`src/rtl/fifo_rd_stream_if.sv`:
```
// Bundles the FIFO read-side and output-stream signals of fifo_rd_stream.
// master = the adapter, slave = the FIFO and the downstream consumer together.
interface fifo_rd_stream_if #(
  parameter int DW = 8
);
  logic          fifo_empty;
  logic          fifo_rd_en;
  logic [DW-1:0] fifo_data;
  logic          m_valid;
  logic          m_ready;
  logic [DW-1:0] m_data;
  logic          m_last;

  modport master (
    input  fifo_empty, fifo_data, m_ready,
    output fifo_rd_en, m_valid, m_data, m_last
  );

  modport slave (
    output fifo_empty, fifo_data, m_ready,
    input  fifo_rd_en, m_valid, m_data, m_last
  );
endinterface

```
`src/rtl/fifo_rd_stream.sv`:
```
// FIFO read-side adapter: pops sm_sync_fifo into a 3-entry skid buffer and emits a valid/ready stream with m_last.
// Define FIFO_RD_COMB_OUT_EN when the FIFO data_out is combinational (same-cycle read data).
module fifo_rd_stream #(
  parameter int DW      = 8,
  parameter int PKT_LEN = 4
) (
  input  logic             clk,
  input  logic             rst,
  fifo_rd_stream_if.master bus
);
  localparam int              BW        = (PKT_LEN > 1) ? $clog2(PKT_LEN) : 1;
  localparam logic [BW-1:0]   LAST_BEAT = BW'(PKT_LEN - 1);

  logic [DW-1:0] buf_mem [3];
  logic [1:0]    wr_ptr, rd_ptr, occ;
  logic [BW-1:0] beat_cnt;
  logic [2:0]    pending;
  logic          pop, capture, hs, valid, last;
  logic [DW-1:0] data;

  function automatic logic [1:0] ptr_inc(input logic [1:0] p);
    return (p == 2'd2) ? 2'd0 : p + 2'd1;
  endfunction

`ifdef FIFO_RD_COMB_OUT_EN
  assign pending = {1'b0, occ};
  assign capture = pop;
`else
  // One word can be on the FIFO output register; reserve its slot.
  logic inflight;
  assign pending = {1'b0, occ} + {2'b00, inflight};
  assign capture = inflight;

  always_ff @(posedge clk or posedge rst) begin
    if (rst) inflight <= 1'b0;
    else     inflight <= pop;
  end
`endif

  // Pop decision uses registered state only, never m_ready.
  assign pop   = !rst && !bus.fifo_empty && (pending < 3'd3);
  assign valid = (occ != 2'd0);
  assign last  = valid && (beat_cnt == LAST_BEAT);
  assign hs    = valid && bus.m_ready;

  always_comb begin
    data = buf_mem[0];
    case (rd_ptr)
      2'd1:    data = buf_mem[1];
      2'd2:    data = buf_mem[2];
      default: ;
    endcase
  end

  assign bus.fifo_rd_en = pop;
  assign bus.m_valid    = valid;
  assign bus.m_data     = data;
  assign bus.m_last     = last;

  always_ff @(posedge clk or posedge rst) begin
    if (rst) begin
      for (int i = 0; i < 3; i++) buf_mem[i] <= '0;
      wr_ptr <= 2'd0;
    end else if (capture) begin
      buf_mem[wr_ptr] <= bus.fifo_data;
      wr_ptr          <= ptr_inc(wr_ptr);
    end
  end

  always_ff @(posedge clk or posedge rst) begin
    if (rst) begin
      rd_ptr   <= 2'd0;
      beat_cnt <= '0;
    end else if (hs) begin
      rd_ptr   <= ptr_inc(rd_ptr);
      beat_cnt <= last ? '0 : beat_cnt + BW'(1);
    end
  end

  always_ff @(posedge clk or posedge rst) begin
    if (rst) begin
      occ <= 2'd0;
    end else begin
      case ({capture, hs})
        2'b10:   occ <= occ + 2'd1;
        2'b01:   occ <= occ - 2'd1;
        default: occ <= occ;
      endcase
    end
  end
endmodule

```
`src/flat_wrapper.sv`:
```
// flat-port wrapper written by rule: the top's interface ports become plain ports
module fifo_rd_stream_flat 
#(
  parameter int DW      = 8,
  parameter int PKT_LEN = 4
)
  (clk, rst, bus_fifo_empty, bus_fifo_data, bus_m_ready, bus_fifo_rd_en, bus_m_valid, bus_m_data, bus_m_last);
  fifo_rd_stream_if #(.DW(DW)) bus_i ();
  input  logic clk;
  input  logic rst;
  input wire logic [$bits(bus_i.fifo_empty)-1:0] bus_fifo_empty;
  input wire logic [$bits(bus_i.fifo_data)-1:0] bus_fifo_data;
  input wire logic [$bits(bus_i.m_ready)-1:0] bus_m_ready;
  output wire logic [$bits(bus_i.fifo_rd_en)-1:0] bus_fifo_rd_en;
  output wire logic [$bits(bus_i.m_valid)-1:0] bus_m_valid;
  output wire logic [$bits(bus_i.m_data)-1:0] bus_m_data;
  output wire logic [$bits(bus_i.m_last)-1:0] bus_m_last;
  assign bus_i.fifo_empty = bus_fifo_empty;
  assign bus_i.fifo_data = bus_fifo_data;
  assign bus_i.m_ready = bus_m_ready;
  assign bus_fifo_rd_en = bus_i.fifo_rd_en;
  assign bus_m_valid = bus_i.m_valid;
  assign bus_m_data = bus_i.m_data;
  assign bus_m_last = bus_i.m_last;
  fifo_rd_stream #(.DW(DW), .PKT_LEN(PKT_LEN)) u_core (.clk(clk), .rst(rst), .bus(bus_i));
endmodule
```
`config.mk`:
```
export PLATFORM = asap7
export DESIGN_NAME = fifo_rd_stream_flat
export DESIGN_NICKNAME = d
export VERILOG_FILES = /design/src/rtl/fifo_rd_stream_if.sv /design/src/rtl/fifo_rd_stream.sv /design/src/flat_wrapper.sv
export SDC_FILE = /design/constraint.sdc
export NUM_CORES = 1
export LEC_CHECK = 0
export BUFFER_PORTS_ARGS = -buffer_cell BUFx2_ASAP7_75t_R
export CAP_MARGIN = 20
export CORE_ASPECT_RATIO = 1.5
export CORE_MARGIN = 1.2
export CORE_UTILIZATION = 40
export CORNER = WC
export CTS_BUF_LIST = BUFx4_ASAP7_75t_R BUFx8_ASAP7_75t_R
export CTS_CLUSTER_DIAMETER = 8
export DETAILED_ROUTE_END_ITERATION = 7
export PLACE_DENSITY_LB_ADDON = 0.12
export SLEW_MARGIN = 20
export SYNTH_ARGS = -nofsm -noshare
export SYNTH_HDL_FRONTEND = slang
export SYNTH_SLANG_ARGS = --single-unit
```
`constraint.sdc`:
```
# times in ps, capacitances in fF
create_clock -name clk -period 311 [get_ports clk]
set_input_delay 15.55 -clock clk [delete_from_list [all_inputs] [get_ports clk]]
set_output_delay 15.55 -clock clk [all_outputs]
set_load 0.5 [all_outputs]
```
`asap7_excerpts/config.mk`:
```
# From asap7/config.mk (excerpt)
# The design's config.mk overrides what is set with ?=.
export DONT_USE_CELLS          = *x1p*_ASAP7* *xp*_ASAP7*
export DONT_USE_CELLS          += SDF* ICG*
export MIN_ROUTING_LAYER       ?= M2
export MIN_CLK_ROUTING_LAYER   ?= M4
export MAX_ROUTING_LAYER       ?= M7
```
`asap7_excerpts/tech.lef`:
```
# From asap7/lef/asap7_tech_1x_201209.lef (excerpt)
LAYER M2
  TYPE ROUTING ;
  DIRECTION HORIZONTAL ;
  WIDTH 0.018 ;
  PITCH 0.045 0.036 ;
END M2
LAYER M3
  TYPE ROUTING ;
  DIRECTION VERTICAL ;
  PITCH 0.036 ;
  WIDTH 0.018 ;
END M3
LAYER M4
  TYPE ROUTING ;
  DIRECTION HORIZONTAL ;
  PITCH 0.048 ;
  WIDTH 0.024 ;
END M4
LAYER M5
  TYPE ROUTING ;
  DIRECTION VERTICAL ;
  PITCH 0.048 ;
  WIDTH 0.024 ;
END M5
LAYER M6
  TYPE ROUTING ;
  DIRECTION HORIZONTAL ;
  PITCH 0.064 ;
  WIDTH 0.032 ;
END M6
LAYER M7
  TYPE ROUTING ;
  DIRECTION VERTICAL ;
  PITCH 0.064 ;
  WIDTH 0.032 ;
  TYPE ROUTING ;
  DIRECTION VERTICAL ;
END M7
# From asap7/lef/asap7sc7p5t_28_R_1x_220121a.lef (excerpt)
SITE asap7sc7p5t
  CLASS CORE ;
  SIZE 0.054 BY 0.270 ;
END asap7sc7p5t
```
`asap7_excerpts/setRC.tcl`:
```
# From asap7/setRC.tcl (excerpt)
# Resistance in kohm and capacitance in fF, per um of wire. Final timing uses extracted values instead.
set_layer_rc -layer M2 -resistance 4.62311E-02 -capacitance 1.84542E-01
set_layer_rc -layer M3 -resistance 3.63251E-02 -capacitance 1.53955E-01
set_layer_rc -layer M4 -resistance 2.03083E-02 -capacitance 1.89434E-01
set_layer_rc -layer M5 -resistance 1.93005E-02 -capacitance 1.71593E-01
set_layer_rc -layer M6 -resistance 1.18619E-02 -capacitance 1.76146E-01
set_layer_rc -layer M7 -resistance 1.25311E-02 -capacitance 1.47030E-01
set_wire_rc -signal -resistance 3.23151E-02 -capacitance 1.73323E-01
set_wire_rc -clock -resistance 5.13971E-02 -capacitance 1.44549E-01
```
`asap7_excerpts/cells.lib`:
```
/* An excerpt, not the whole library; the values are those that the flow read. It holds, for a
   selection of cell families, the type with the most total area after synthesis of the first run.
   Some cells of the worst setup path after synthesis of the first run are included. Delay tables
   are given for some arcs of that path, cut to the rows and columns near its slews and loads. Where
   several tables fit an arc's edges, the slowest sets its delay; tables that set no delay on this
   path are left out. Further tables are examples, with their first few index points only. All files
   have the units and conditions of the first. Other cells, attributes and tables are omitted. */
/* asap7/lib/NLDM/asap7sc7p5t_AO_RVT_SS_nldm_211120.lib.gz */
library (asap7sc7p5t_AO_RVT_SS_nldm_211120) {
  delay_model : table_lookup;
  capacitive_load_unit (1,ff);
  leakage_power_unit : "1pW";
  time_unit : "1ps";
  voltage_unit : "1V";
  nom_temperature : 100;
  nom_voltage : 0.63;
  operating_conditions (PVT_0P63V_100C) {
    process : 1;
    temperature : 100;
    voltage : 0.63;
  }
  cell (AO21x1_ASAP7_75t_R) {
    area : 0.08748;
    leakage_power () {
      value : 1595.57;
    }
    pin (Y) {
      direction : output;
      function : "(A1 * A2) + (B)";
    }
    pin (A1) {
      direction : input;
      capacitance : 0.514506;
      rise_capacitance : 0.514506;
      fall_capacitance : 0.50706;
    }
    pin (A2) {
      direction : input;
      capacitance : 0.528252;
      rise_capacitance : 0.528014;
      fall_capacitance : 0.528252;
    }
    pin (B) {
      direction : input;
      capacitance : 0.529141;
      rise_capacitance : 0.525341;
      fall_capacitance : 0.529141;
    }
  }
}
/* asap7/lib/NLDM/asap7sc7p5t_INVBUF_RVT_SS_nldm_220122.lib.gz */
library (asap7sc7p5t_INVBUF_RVT_SS_nldm_211120) {
  lu_table_template (delay_template_7x7_x1) {
    variable_1 : input_net_transition;
    variable_2 : total_output_net_capacitance;
  }
  cell (BUFx6f_ASAP7_75t_R) {
    area : 0.1458;
    pin (Y) {
      direction : output;
      function : "A";
      timing () {
        related_pin : "A";
        timing_sense : positive_unate;
        timing_type : combinational;
        cell_fall (delay_template_7x7_x1) {
          index_1 ("20, 40");
          index_2 ("2.88, 5.76");
          values ( \
            "28.8082, 32.1925", \
            "35.6888, 39.0962" \
          );
        }
      }
    }
    pin (A) {
      direction : input;
      capacitance : 1.11924;
      rise_capacitance : 1.11924;
      fall_capacitance : 1.11802;
    }
  }
}
/* asap7/lib/NLDM/asap7sc7p5t_OA_RVT_SS_nldm_211120.lib.gz */
library (asap7sc7p5t_OA_RVT_SS_nldm_211120) {
  lu_table_template (delay_template_7x7_x1) {
    variable_1 : input_net_transition;
    variable_2 : total_output_net_capacitance;
  }
  cell (OA211x2_ASAP7_75t_R) {
    area : 0.11664;
    pin (Y) {
      direction : output;
      function : "(A1 * B * C) + (A2 * B * C)";
      timing () {
        related_pin : "B";
        timing_sense : positive_unate;
        timing_type : combinational;
        when : "(A1 * A2 * C)";
        cell_fall (delay_template_7x7_x1) {
          index_1 ("5, 10, 20, 40");
          index_2 ("1.44, 2.88");
          values ( \
            "52.6754, 58.8834", \
            "54.3689, 60.5942", \
            "57.5715, 63.7942", \
            "64.5959, 70.8144" \
          );
        }
      }
    }
    pin (A1) {
      direction : input;
      capacitance : 0.452518;
      rise_capacitance : 0.450054;
      fall_capacitance : 0.452518;
    }
    pin (A2) {
      direction : input;
      capacitance : 0.481403;
      rise_capacitance : 0.481403;
      fall_capacitance : 0.480953;
    }
    pin (B) {
      direction : input;
      capacitance : 0.364942;
      rise_capacitance : 0.364942;
      fall_capacitance : 0.359935;
    }
    pin (C) {
      direction : input;
      capacitance : 0.375156;
      rise_capacitance : 0.375156;
      fall_capacitance : 0.368269;
    }
  }
  cell (OA21x2_ASAP7_75t_R) {
    area : 0.10206;
    leakage_power () {
      value : 2495.68;
    }
    pin (Y) {
      direction : output;
      function : "(A1 * B) + (A2 * B)";
    }
    pin (A1) {
      direction : input;
      capacitance : 0.513005;
      rise_capacitance : 0.508331;
      fall_capacitance : 0.513005;
    }
    pin (A2) {
      direction : input;
      capacitance : 0.542924;
      rise_capacitance : 0.542924;
      fall_capacitance : 0.542145;
    }
    pin (B) {
      direction : input;
      capacitance : 0.531608;
      rise_capacitance : 0.531608;
      fall_capacitance : 0.525547;
    }
  }
}
/* asap7/lib/NLDM/asap7sc7p5t_SEQ_RVT_SS_nldm_220123.lib */
library (asap7sc7p5t_SEQ_RVT_SS_nldm_220123) {
  lu_table_template (delay_template_7x7) {
    variable_1 : input_net_transition;
    variable_2 : total_output_net_capacitance;
  }
  power_lut_template (passive_power_template_7x1) {
    variable_1 : input_transition_time;
  }
  cell (DFFASRHQNx1_ASAP7_75t_R) {
    area : 0.37908;
    leakage_power () {
      value : 4004.39;
    }
    pin (QN) {
      direction : output;
      function : "IQN";
      timing () {
        related_pin : "CLK";
        timing_sense : non_unate;
        timing_type : rising_edge;
        cell_fall (delay_template_7x7) {
          index_1 ("5, 10, 20");
          index_2 ("2.88, 5.76");
          values ( \
            "103.894, 124.444", \
            "105.75, 126.286", \
            "109.433, 129.978" \
          );
        }
      }
    }
    pin (CLK) {
      direction : input;
      capacitance : 0.433982;
      rise_capacitance : 0.433982;
      fall_capacitance : 0.433396;
      internal_power () {
        when : "(!D * !RESETN * !SETN * !QN)";
        rise_power (passive_power_template_7x1) {
          index_1 ("5, 10");
          values ( \
            "0.212268, 0.210696" \
          );
        }
      }
    }
    pin (D) {
      direction : input;
      capacitance : 0.527811;
      rise_capacitance : 0.527811;
      fall_capacitance : 0.521693;
    }
    pin (RESETN) {
      direction : input;
      capacitance : 0.704025;
      rise_capacitance : 0.704025;
      fall_capacitance : 0.701066;
    }
    pin (SETN) {
      direction : input;
      capacitance : 1.02641;
      rise_capacitance : 1.02641;
      fall_capacitance : 1.0259;
    }
    ff (IQN,IQNN) {
      clear : "!SETN";
      clocked_on : "CLK";
      next_state : "!D";
      preset : "!RESETN";
    }
  }
}
/* asap7/lib/NLDM/asap7sc7p5t_SIMPLE_RVT_SS_nldm_211120.lib.gz */
library (asap7sc7p5t_SIMPLE_RVT_SS_nldm_211120) {
  lu_table_template (delay_template_7x7_x1) {
    variable_1 : input_net_transition;
    variable_2 : total_output_net_capacitance;
  }
  cell (OR2x2_ASAP7_75t_R) {
    area : 0.08748;
    pin (Y) {
      direction : output;
      function : "(A) + (B)";
      timing () {
        related_pin : "A";
        timing_sense : positive_unate;
        timing_type : combinational;
        cell_fall (delay_template_7x7_x1) {
          index_1 ("20, 40, 80, 160");
          index_2 ("1.44, 2.88");
          values ( \
            "39.4118, 44.6492", \
            "44.2834, 49.4875", \
            "52.104, 57.5934", \
            "62.4248, 68.1651" \
          );
        }
      }
    }
    pin (A) {
      direction : input;
      capacitance : 0.473034;
      rise_capacitance : 0.464643;
      fall_capacitance : 0.473034;
    }
    pin (B) {
      direction : input;
      capacitance : 0.486821;
      rise_capacitance : 0.486821;
      fall_capacitance : 0.485815;
    }
  }
  cell (OR3x1_ASAP7_75t_R) {
    area : 0.08748;
    pin (Y) {
      direction : output;
      function : "(A) + (B) + (C)";
      timing () {
        related_pin : "C";
        timing_sense : positive_unate;
        timing_type : combinational;
        cell_fall (delay_template_7x7_x1) {
          index_1 ("20, 40, 80");
          index_2 ("0.72, 1.44");
          values ( \
            "46.2898, 51.8108", \
            "49.9615, 55.4759", \
            "55.8616, 61.5917" \
          );
        }
      }
    }
    pin (A) {
      direction : input;
      capacitance : 0.549179;
      rise_capacitance : 0.549179;
      fall_capacitance : 0.548439;
    }
    pin (B) {
      direction : input;
      capacitance : 0.510903;
      rise_capacitance : 0.504309;
      fall_capacitance : 0.510903;
    }
    pin (C) {
      direction : input;
      capacitance : 0.511424;
      rise_capacitance : 0.50249;
      fall_capacitance : 0.511424;
    }
  }
  cell (OR4x1_ASAP7_75t_R) {
    area : 0.10206;
    leakage_power () {
      value : 1032.95;
    }
    pin (Y) {
      direction : output;
      function : "(A) + (B) + (C) + (D)";
    }
    pin (A) {
      direction : input;
      capacitance : 0.553988;
      rise_capacitance : 0.553988;
      fall_capacitance : 0.55117;
    }
    pin (B) {
      direction : input;
      capacitance : 0.50988;
      rise_capacitance : 0.503481;
      fall_capacitance : 0.50988;
    }
    pin (C) {
      direction : input;
      capacitance : 0.505853;
      rise_capacitance : 0.497947;
      fall_capacitance : 0.505853;
    }
    pin (D) {
      direction : input;
      capacitance : 0.524946;
      rise_capacitance : 0.515291;
      fall_capacitance : 0.524946;
    }
  }
}
```
Cells and area after synthesis of the first run, for the excerpt's cell types
{"cell_type": "DFFASRHQNx1", "n": 33, "total_area_um2": 12.510}
{"cell_type": "AO21x1", "n": 19, "total_area_um2": 1.662}
{"cell_type": "OA21x2", "n": 16, "total_area_um2": 1.633}
{"cell_type": "OR4x1", "n": 16, "total_area_um2": 1.633}
{"cell_type": "OA211x2", "n": 9, "total_area_um2": 1.050}
{"cell_type": "BUFx6f", "n": 4, "total_area_um2": 0.583}
{"cell_type": "OR3x1", "n": 3, "total_area_um2": 0.262}
{"cell_type": "OR2x2", "n": 1, "total_area_um2": 0.087}
{"cell_type": "other types (17)", "n": 104, "total_area_um2": 8.092}
{"cell_type": "all cells", "n": 205, "total_area_um2": 27.512}

Slew, load and delay along the worst setup path after synthesis of the first run
Ideal clock, no wire load.
{"block": "synth_launch", "path_type": "register -> register", "launch_clk_at_ps": 0.0}
{"cell_type": "DFFASRHQNx1", "arc": "CLK->QN", "edge_in_out": "rise->fall", "in_slew_ps": 0.0, "output_load_fF": 5.01, "arc_delay_ps": 117.2}
{"cell_type": "OR2x2", "arc": "A->Y", "edge_in_out": "fall->fall", "in_slew_ps": 80.0, "output_load_fF": 1.96, "arc_delay_ps": 54.1}
{"cell_type": "OR3x1", "arc": "C->Y", "edge_in_out": "fall->fall", "in_slew_ps": 22.0, "output_load_fF": 0.36, "arc_delay_ps": 43.9}
{"cell_type": "OA211x2", "arc": "B->Y", "edge_in_out": "fall->fall", "in_slew_ps": 15.3, "output_load_fF": 1.12, "arc_delay_ps": 54.7}
{"cell_type": "BUFx6f", "arc": "A->Y", "edge_in_out": "fall->fall", "in_slew_ps": 22.9, "output_load_fF": 0.52, "arc_delay_ps": 27.0}
{"block": "synth_capture", "arrival_ps": 296.9, "t_required_ps": 300.4, "slack_ps": 3.5}

==> results of run 1 <==
what timing repair did:
item	4_1_cts	5_1_grt
hold endpoints to repair	35	0
endpoints found under the setup margin	19	30
hold buffers	4	0
gates resized for setup	12	9
pin swaps	5	0
cloned	2	0
setup buffers	12	2
metrics by stage:
step	utilization, %	power, mW
final	52.7	0.542
after global placement	48.6	0.462
after CTS	52.2	0.541
after floorplan	-	0.407
after global routing	52.7	0.565
after detailed placement	48.6	0.464
synth_stat cells:
cell	instances
INVx1	37
DFFASRHQNx1	33
AO21x1	19
OA21x2	16
OR4x1	16
NAND2x1	11
AOI21x1	10
OA211x2	9
AND4x1	8
BUFx2	8
NOR2x1	8
BUFx3	5
BUFx6f	4
AND3x1	3
OR3x1	3
XNOR2x2	3
AND4x2	2
INVx2	2
OAI21x1	2
AND3x2	1
BUFx5	1
INVx3	1
NAND2x2	1
OR2x2	1
TIEHIx1	1
worst max-delay path, delay by kind of cell, from the launching register on:
kind	cells	cell delay [ps]
flops	1	102
compound gates	2	93
buf+inv	2	79
simple gates	1	16
report_power, final:
part           total, mW  internal, mW  switching (mW)
registers          0.200         0.166          0.0339
logic              0.275         0.153           0.122
clock network     0.0662        0.0359          0.0302
path summary, 6_finish.rpt:
path / startpoint / to / slack, ps / depth (start not counted)
worst max-delay path: u_core.rd_ptr[1]$_DFFE_PP0P_ / bus_m_data[3] / -76 / 5
worst min-delay path: bus_m_ready / u_core.rd_ptr[0]$_DFFE_PP0P_ / 2 / 3
worst max register to register: u_core.occ[0]$_DFFE_PP0P_ / u_core.occ[1]$_DFFE_PP0P_ / -1 / 5
worst min register to register: u_core.buf_mem[18]$_DFFE_PP0P_ / u_core.buf_mem[18]$_DFFE_PP0P_ / 83 / 1
max in group asynchronous: rst / u_core.buf_mem[8]$_DFFE_PP0P_ / 242 / 3
min in group asynchronous: rst / u_core.buf_mem[13]$_DFFE_PP0P_ / 20 / 3
routing by layer:
layer	vias to the layer above	GRT usage [%]	share of wire, %
M6	0	0	0
M2	1092	11.6	37
M3	82	13.8	55
M5	0	1.67	2.2
M4	14	1.76	5.6
M7	-	0	0
M1	808	-	-
registers in the layout, indices dropped and copies added, names as in the netlist:
register and cells:
u_core.beat_cnt 2, u_core.buf_mem 24, u_core.capture 1, u_core.occ 2, u_core.rd_ptr 2, u_core.wr_ptr 2
cell type report:
| cell class | instances | area share (%) |
|---|---|---|
| sequential | 33 | 35.5 |
| tap | 74 | 6.12 |
| multi-input combinational | 114 | 33.0 |
| timing repair buffer | 58 | 13.7 |
| clock buffer | 8 | 2.32 |
| inverter | 40 | 5.29 |
| tie | 33 | 4.09 |
logic make-up after synthesis:
group	count (synthesis)	share of synthesized area [%]
buf+inv	58	12.8
flops	33	45.5
xor+xnor	3	1.75
other cells	1	0.159
compound gates	56	20.9
simple gates	54	18.9
==> results.sh, run 1 <==
export IMPL_synth_area_um2=27.5
export IMPL_slew_viol_final=0
export IMPL_mostFrequentLayoutCell="BUFx2"
export IMPL_placementRows=37
export IMPL_path_max_fanout=17
export IMPL_drt_total_wl_um=536
export IMPL_cts_buffers=5
export IMPL_grt_usage_pct=5.99
export IMPL_initial_core_util_pct=41.1
export IMPL_final_nets=297
export IMPL_path_clk_slew_ps=29
export IMPL_yosys_warnings=1
export IMPL_die_w_um=9.17
export IMPL_drc=0
export IMPL_die_y_um=12.6
export IMPL_place_congestion=0.498
export IMPL_wirelength_m2_um=196
export IMPL_power_leakage_nw=330
export IMPL_dp_hpwl_um=378
export IMPL_grt_overflow=0
export IMPL_clock_root_buffer="BUFx4"
export IMPL_fillers=403
export IMPL_dpl_instance_area_um2=32.5
export IMPL_hp_class="input port to flop"
export IMPL_synth_seq_cells=33
export IMPL_cp_slowest_cell="DFFASRHQNx1"
export IMPL_cp_end_kind="output port"
export IMPL_rsz0062_at_grt="true"
export IMPL_die_area_um2=115
export IMPL_vias=1996
export IMPL_m3_length_um=296
export IMPL_grt_pass1_wl_um=889
export IMPL_fmax_mhz=2590
export IMPL_synthCells=205
export IMPL_ant_nets=0
export IMPL_place_inst=333
export IMPL_syn_area_per_cell_um2=0.134
export IMPL_wl_m4_um=30
export IMPL_boundaryPins=23
export IMPL_clkSinkCount=33
export IMPL_viasPerCell=5.54
export IMPL_multi_input_area_um2=11.6
export IMPL_irDropWorstVdd_mv=3.23
export IMPL_layout_setup_ws_ps=-75.8
export IMPL_path_cells="BUFx6f -> NAND2x1 -> OA211x2 -> AO21x1 -> BUFx2"
export IMPL_yosys_area_top_type="DFFASRHQNx1"
export IMPL_cts_buffer_depth=2
export IMPL_path_class="flop to output port"
export IMPL_port_buffers=22
export IMPL_cp_start_kind="flop"
export IMPL_htreeDepth=2
export IMPL_place_ws_ps=-17.4
export IMPL_clk_latency_ps=77
export IMPL_skew_ps=4.02
export IMPL_arrival_ps=371
export IMPL_wl_per_cell_um=1.49
export IMPL_cts_tree="built"
export IMPL_layout_common_cells="38 x BUFx2, 35 x INVx1, 33 x DFFASRHQNx1, 33 x TIEHIx1, 19 x AO21x1"
export IMPL_setup_viol=11
export IMPL_violations="negative setup slack"
export IMPL_worstMarginPinSlew_ps=216
export IMPL_tns_ps=-567
export IMPL_ys_types=25
export IMPL_grt_pass1_vias=1935
export IMPL_slew_headroom_pct=32.6
export IMPL_antenna_cells=0
export IMPL_whs_ps=2.39
export IMPL_drive_gt1_share_pct=36.7
export IMPL_core_um2=66.9
export IMPL_yosys_top_cells_area="DFFASRHQNx1 45%, AO21x1 6.0%, OA21x2 5.9%"
export IMPL_areaGrowthSynthToFinish_pct=28.2
export IMPL_status="complete, but fails checks"
export IMPL_final_period_utilization_pct=124
export IMPL_first_iter_violations=31
export IMPL_hold_violations=0
export IMPL_fin_area_um2=35.3
export IMPL_powerDensity_nw_per_um2=15400
export IMPL_period_minus_slack_ps=387
export IMPL_worst_path_largest_cell_delay_ps=102
export IMPL_layout_cells_non_filler=360
export IMPL_synth_top_area_share_pct=45.5
export IMPL_maxCapViolCount=0
export IMPL_seqCellArea_um2=12.5
export IMPL_cp_required_ps=295
export IMPL_grt_max_degree=34
export IMPL_synth_seq_area_share_pct=45.5
export IMPL_drt_pass1_iterations=2
(Power assumes the default switching activity.)
==> run 2: changes to the inputs <==
REMOVE_ABC_BUFFERS = 1   (was default)
==> run 2 against run 1 <==
Net effect:
- the flow still finishes with violations (negative setup slack)
- global-route usage up 0.29 points
- register-to-register slack worse by 30 ps
- via count up 3.8%
- design area down 0.91%
- sequential power about the same
- power up 1.7%
- fmax about the same
- critical path type unchanged
- largest cell class unchanged
==> results.sh, run 2 (synthesis gave the netlist of run 1 again) <==
export IMPL_status="complete, but fails checks"
export IMPL_violations="negative setup slack"
export IMPL_grt_overflow=0
export IMPL_fmax_mhz=2580
export IMPL_drt_total_wl_um=579
export IMPL_grt_usage_pct=6.28
export IMPL_die_y_um=12.6
export IMPL_arrival_ps=371
export IMPL_cts_buffers=5
export IMPL_cts_tree="built"
export IMPL_viasPerCell=5.82
export IMPL_core_um2=66.9
export IMPL_powerDensity_nw_per_um2=15800
export IMPL_multi_input_area_um2=11.5
export IMPL_cp_end_kind="output port"
export IMPL_cp_start_kind="flop"
export IMPL_grt_pass1_wl_um=915
export IMPL_htreeDepth=2
export IMPL_rsz0062_at_grt="true"
export IMPL_irDropWorstVdd_mv=2.77
export IMPL_antenna_cells=0
export IMPL_slew_viol_final=0
export IMPL_place_congestion=0.497
export IMPL_boundaryPins=23
export IMPL_grt_max_degree=34
export IMPL_dpl_instance_area_um2=32.3
export IMPL_worstMarginPinSlew_ps=224
export IMPL_drive_gt1_share_pct=36.5
export IMPL_cp_required_ps=295
export IMPL_final_period_utilization_pct=124
export IMPL_slew_headroom_pct=29.9
export IMPL_final_nets=293
export IMPL_port_buffers=22
export IMPL_setup_viol=13
export IMPL_placementRows=37
export IMPL_vias=2072
export IMPL_die_area_um2=115
export IMPL_finalPower_uw=551
export IMPL_period_minus_slack_ps=387
export IMPL_fillers=400
export IMPL_drt_pass1_iterations=2
export IMPL_power_leakage_nw=326
export IMPL_top_register="u_core.buf_mem"
export IMPL_path_clk_slew_ps=30
export IMPL_hold_violations=0
export IMPL_clock_root_buffer="BUFx4"
export IMPL_tns_ps=-599
export IMPL_maxCapViolCount=0
export IMPL_cts_buffer_depth=2
export IMPL_skew_ps=4.88
export IMPL_wl_per_cell_um=1.63
export IMPL_clkSinkCount=33
export IMPL_dp_hpwl_um=405
export IMPL_initial_core_util_pct=41.1
export IMPL_drc=0
export IMPL_layout_cells_non_filler=356
export IMPL_place_inst=330
export IMPL_first_iter_violations=45
export IMPL_ant_nets=0
export IMPL_path_max_fanout=16
export IMPL_largest_register_ffs=24
export IMPL_rrSetupSlack_ps=-31
export IMPL_path_class="flop to output port"
export IMPL_seqCellArea_um2=12.5
export IMPL_hp_class="input port to flop"
export IMPL_clk_latency_ps=78
export IMPL_layout_setup_ws_ps=-76.0
export IMPL_grt_pass1_vias=1931
export IMPL_layout_common_cells="34 x INVx1, 34 x BUFx2, 33 x DFFASRHQNx1, 33 x TIEHIx1, 19 x AO21x1"
export IMPL_fin_area_um2=34.9
export IMPL_whs_ps=2.50
export IMPL_die_w_um=9.17
export IMPL_areaGrowthSynthToFinish_pct=27.0
==> run 2: cell count changes in the layout (fill, tap and decap cells not counted), moves of 2 or more <==
cell | before | now
AND3x2 | 0 | 2
BUFx2 | 38 | 34
BUFx4 | 8 | 5
BUFx8 | 0 | 2
INVx2 | 3 | 6
==> run 2: area by class of cell <==
class / count / share of cell area [%]
clock inverters: 1 / 0.167
flip-flops and latches: 33 / 35.8
tie cells: 33 / 4.13
clock buffers: 7 / 2.46
multi-input cells: 114 / 33.0
well taps: 74 / 6.17
repair buffers: 54 / 12.9
inverters: 40 / 5.30
==> run 2: metal layers <==
layer	routed length (µm)	vias up	GRT usage, %
M4	29	28	1.55
M7	0	-	0
M1	-	800	-
M3	318	85	14.0
M5	30	0	3.05
M2	201	1159	11.7
M6	0	0	0
==> run 2: through the flow <==
stage	setup slack [ps]	utilization (%)
global placement	-3.84	48.3
detailed placement	-6.49	48.3
floorplan	-123	-
finish	-76.0	52.2
global route	-85.5	52.2
CTS	-74.8	51.8
==> run 2: worst paths after layout <==
kind	endpoint	start	depth (start not counted)
worst min register to register	u_core.buf_mem[16]$_DFFE_PP0P_	u_core.buf_mem[16]$_DFFE_PP0P_	1
worst max register to register	u_core.rd_ptr[1]$_DFFE_PP0P_	u_core.rd_ptr[1]$_DFFE_PP0P_	6
worst max-delay path	bus_m_data[3]	u_core.rd_ptr[1]$_DFFE_PP0P_	5
min in group asynchronous	u_core.buf_mem[13]$_DFFE_PP0P_	rst	3
worst min-delay path	u_core.rd_ptr[0]$_DFFE_PP0P_	bus_m_ready	3
max in group asynchronous	u_core.buf_mem[15]$_DFFE_PP0P_	rst	3
==> run 2: repair_timing <==
action                                  4_1_cts  5_1_grt
setup buffers                                10        3
hold buffers                                  3        0
resized for setup                            18        3
endpoints found under the setup margin       20       27
pin swaps                                     5        3
gates cloned                                  2        0
endpoints found under the hold margin        35        0
==> run 2: worst max-delay path, stage by stage (launching register included) <==
cell         delay, ps
DFFASRHQNx1        102
BUFx6f              48
NAND2x1             19
OA211x2             54
AO21x1              35
BUFx2               29
==> run 2: report_power, final <==
group / total, mW / internal (mW) / switching, mW
clock: 0.0724 / 0.0401 / 0.0322
combinational: 0.276 / 0.153 / 0.123
sequential: 0.202 / 0.166 / 0.0358
total: 0.551 / 0.360 / 0.191
==> run 3: changes to the inputs <==
CORE_UTILIZATION = 54   (was 40)
HOLD_SLACK_MARGIN = 6.0   (was default)
==> run 3 against run 2 <==
Net effect:
- first-iteration DRC count is the same
- global-route usage grew 1.0 points
- flip-flop and latch count is the same
- worst setup slack gained 7.8 ps
- clock-buffer cell count shrank 1
- combinational power shrank 2%
- sequential share of layout area grew 0.30 points
- final cell count shrank 3.7%
- hold slack gained 5.0 ps
- utilization grew 19 points
- die area shrank 20%
- critical path type unchanged
- clock skew shrank 0.67 ps
- the run still ends with negative setup slack unresolved
==> results.sh, run 3 (synthesis gave the netlist of run 1 again) <==
export IMPL_core_um2=48.4
export IMPL_dpl_instance_area_um2=32.0
export IMPL_hold_path_endpoint="u_core.buf_mem[16]$_DFFE_PP0P_"
export IMPL_fmax_mhz=2640
export IMPL_layout_setup_ws_ps=-68.2
export IMPL_m3_length_um=286
export IMPL_wl_m4_um=31
export IMPL_clk_latency_ps=77
export IMPL_grt_overflow=0
export IMPL_cp_slowest_cell="DFFASRHQNx1"
export IMPL_grt_max_degree=34
export IMPL_hold_violations=0
export IMPL_fin_area_um2=34.7
export IMPL_drive_gt1_share_pct=35.6
export IMPL_hold_path_cell_count=4
export IMPL_rr_worst_depth=5
export IMPL_period_minus_slack_ps=379
export IMPL_cts_tree="built"
export IMPL_initial_core_util_pct=56.9
export IMPL_dp_hpwl_um=368
export IMPL_wl_per_cell_um=1.49
export IMPL_first_iter_violations=45
export IMPL_rr_endpoint="u_core.buf_mem[22]$_DFFE_PP0P_"
export IMPL_layout_common_cells="38 x BUFx2, 36 x INVx1, 33 x DFFASRHQNx1, 33 x TIEHIx1, 19 x AO21x1"
export IMPL_setup_viol=10
export IMPL_final_period_utilization_pct=122
export IMPL_rrSetupSlack_ps=6
export IMPL_hp_class="input port to flop"
export IMPL_vias=1945
export IMPL_slew_viol_final=0
export IMPL_regToRegStartpoint="u_core.capture$_DFF_PP0_"
export IMPL_cp_start_kind="flop"
export IMPL_grt_pass1_vias=1905
export IMPL_dr_max_layer_used="M5"
export IMPL_placementRows=31
export IMPL_drt_pass1_iterations=2
export IMPL_place_congestion=0.467
export IMPL_worst_path_largest_cell_delay_ps=96
export IMPL_boundaryPins=23
export IMPL_cp_end_kind="output port"
export IMPL_path_cells="BUFx3 -> NAND2x1 -> OA211x2 -> AO21x1 -> BUFx2"
export IMPL_fillers=284
export IMPL_mostFrequentLayoutCell="BUFx2"
export IMPL_top_register="u_core.buf_mem"
export IMPL_grt_pass1_wl_um=841
export IMPL_port_buffers=22
export IMPL_viasPerCell=5.67
export IMPL_wirelength_m2_um=179
export IMPL_htreeDepth=2
export IMPL_violations="negative setup slack"
export IMPL_skew_ps=4.21
export IMPL_final_nets=292
export IMPL_irDropWorstVdd_mv=7.34
export IMPL_die_w_um=8.23
export IMPL_drt_total_wl_um=510
export IMPL_die_y_um=11.1
export IMPL_largest_register_ffs=24
export IMPL_drc=0
export IMPL_rsz0062_at_grt="true"
export IMPL_path_class="flop to output port"
export IMPL_clkSinkCount=33
export IMPL_status="complete, but fails checks"
export IMPL_arrival_ps=364
export IMPL_cts_buffer_depth=2
export IMPL_powerDensity_nw_per_um2=15300
export IMPL_layout_cells_non_filler=343
export IMPL_cp_required_ps=295
export IMPL_grt_usage_pct=7.32
export IMPL_path_max_fanout=11
export IMPL_ant_nets=0
export IMPL_maxCapViolCount=0
export IMPL_hp_start="bus_fifo_data[0]"
export IMPL_power_leakage_nw=323
export IMPL_die_area_um2=91.7
export IMPL_areaGrowthSynthToFinish_pct=26.0
export IMPL_cts_buffers=5
export IMPL_antenna_cells=0
export IMPL_place_inst=320
export IMPL_clock_root_buffer="BUFx4"
export IMPL_worstMarginPinSlew_ps=210
export IMPL_path_clk_slew_ps=30
export IMPL_slew_headroom_pct=34.3
-- run 3: changes by cell type in the layout (fill, tap and decap cells not counted) --
cell,previous run,this run
BUFx3,14,10
BUFx8,2,0
OR3x2,1,0
INVx1,34,36
INVx2,6,5
AND3x4,0,2
BUFx4f,2,0
BUFx4,5,6
BUFx12f,0,1
AND3x2,2,0
BUFx10,0,1
BUFx2,34,38
-- run 3: cell type report --
type,count,area (µm²),area share (%)
Sequential cell,33,12.5,36.1
Multi-Input combinational cell,113,11.6,33.6
Timing Repair Buffer,54,4.69,13.5
Inverter,40,1.82,5.26
Tap cell,62,1.81,5.22
Tie cell,33,1.44,4.16
Clock buffer,6,0.612,1.77
Clock inverter,2,0.117,0.337
-- run 3: timing repair --
action	CTS	global route
resized for setup	16	6
endpoints found under the hold margin	41	0
pin swaps	4	3
hold buffers	8	0
cloned	1	0
endpoints found under the setup margin	10	28
setup buffers	6	0
-- run 3: how the worst max path moves through the flow --
stage	end	cells after the start	from
2_1_floorplan	u_core.buf_mem[10]$_DFFE_PP0P_	3	u_core.capture$_DFF_PP0_
3_3_place_gp	u_core.buf_mem[21]$_DFFE_PP0P_	4	u_core.capture$_DFF_PP0_
3_5_place_dp	u_core.buf_mem[22]$_DFFE_PP0P_	4	u_core.capture$_DFF_PP0_
4_1_cts	bus_m_data[2]	5	u_core.rd_ptr[1]$_DFFE_PP0P_
5_1_grt	bus_m_data[7]	5	u_core.rd_ptr[1]$_DFFE_PP0P_
6_report	bus_m_data[7]	5	u_core.rd_ptr[1]$_DFFE_PP0P_
-- run 3: report_power, final --
part           internal (mW)  switching, mW  leakage (nW)
Sequential             0.166         0.0334          83.2
Combinational          0.150          0.120           228
Clock                 0.0284         0.0309          11.3
-- run 3: metrics by stage --
stage | hold WS, ps | power (mW) | util (%) | worst slack, ps | setup TNS, ps
after global placement | 50.9 | 0.456 | 66.1 | 10.2 | 0
after CTS | 6.33 | 0.528 | 70.9 | -72.6 | -586
after floorplan | 27.0 | 0.390 | - | -123 | -3297
after global routing | 6.95 | 0.552 | 71.7 | -81.1 | -679
final | 7.47 | 0.529 | 71.7 | -68.2 | -547
after detailed placement | 53.5 | 0.459 | 66.1 | 5.62 | 0
-- run 3: metal layers --
layer  vias up  track usage, %
M5           0            2.20
M7           -               0
M3          75            16.4
M2        1059            14.5
M4          15            2.21
M1         796               -
M6           0               0
-- run 3: worst max-delay path, delay by kind of cell (launching register included) --
family	cells	cell delay, ps
buffers and inverters	2	82
AOI/OAI and AO/OA	2	89
and+or+nand+nor	1	17
DFF	1	96
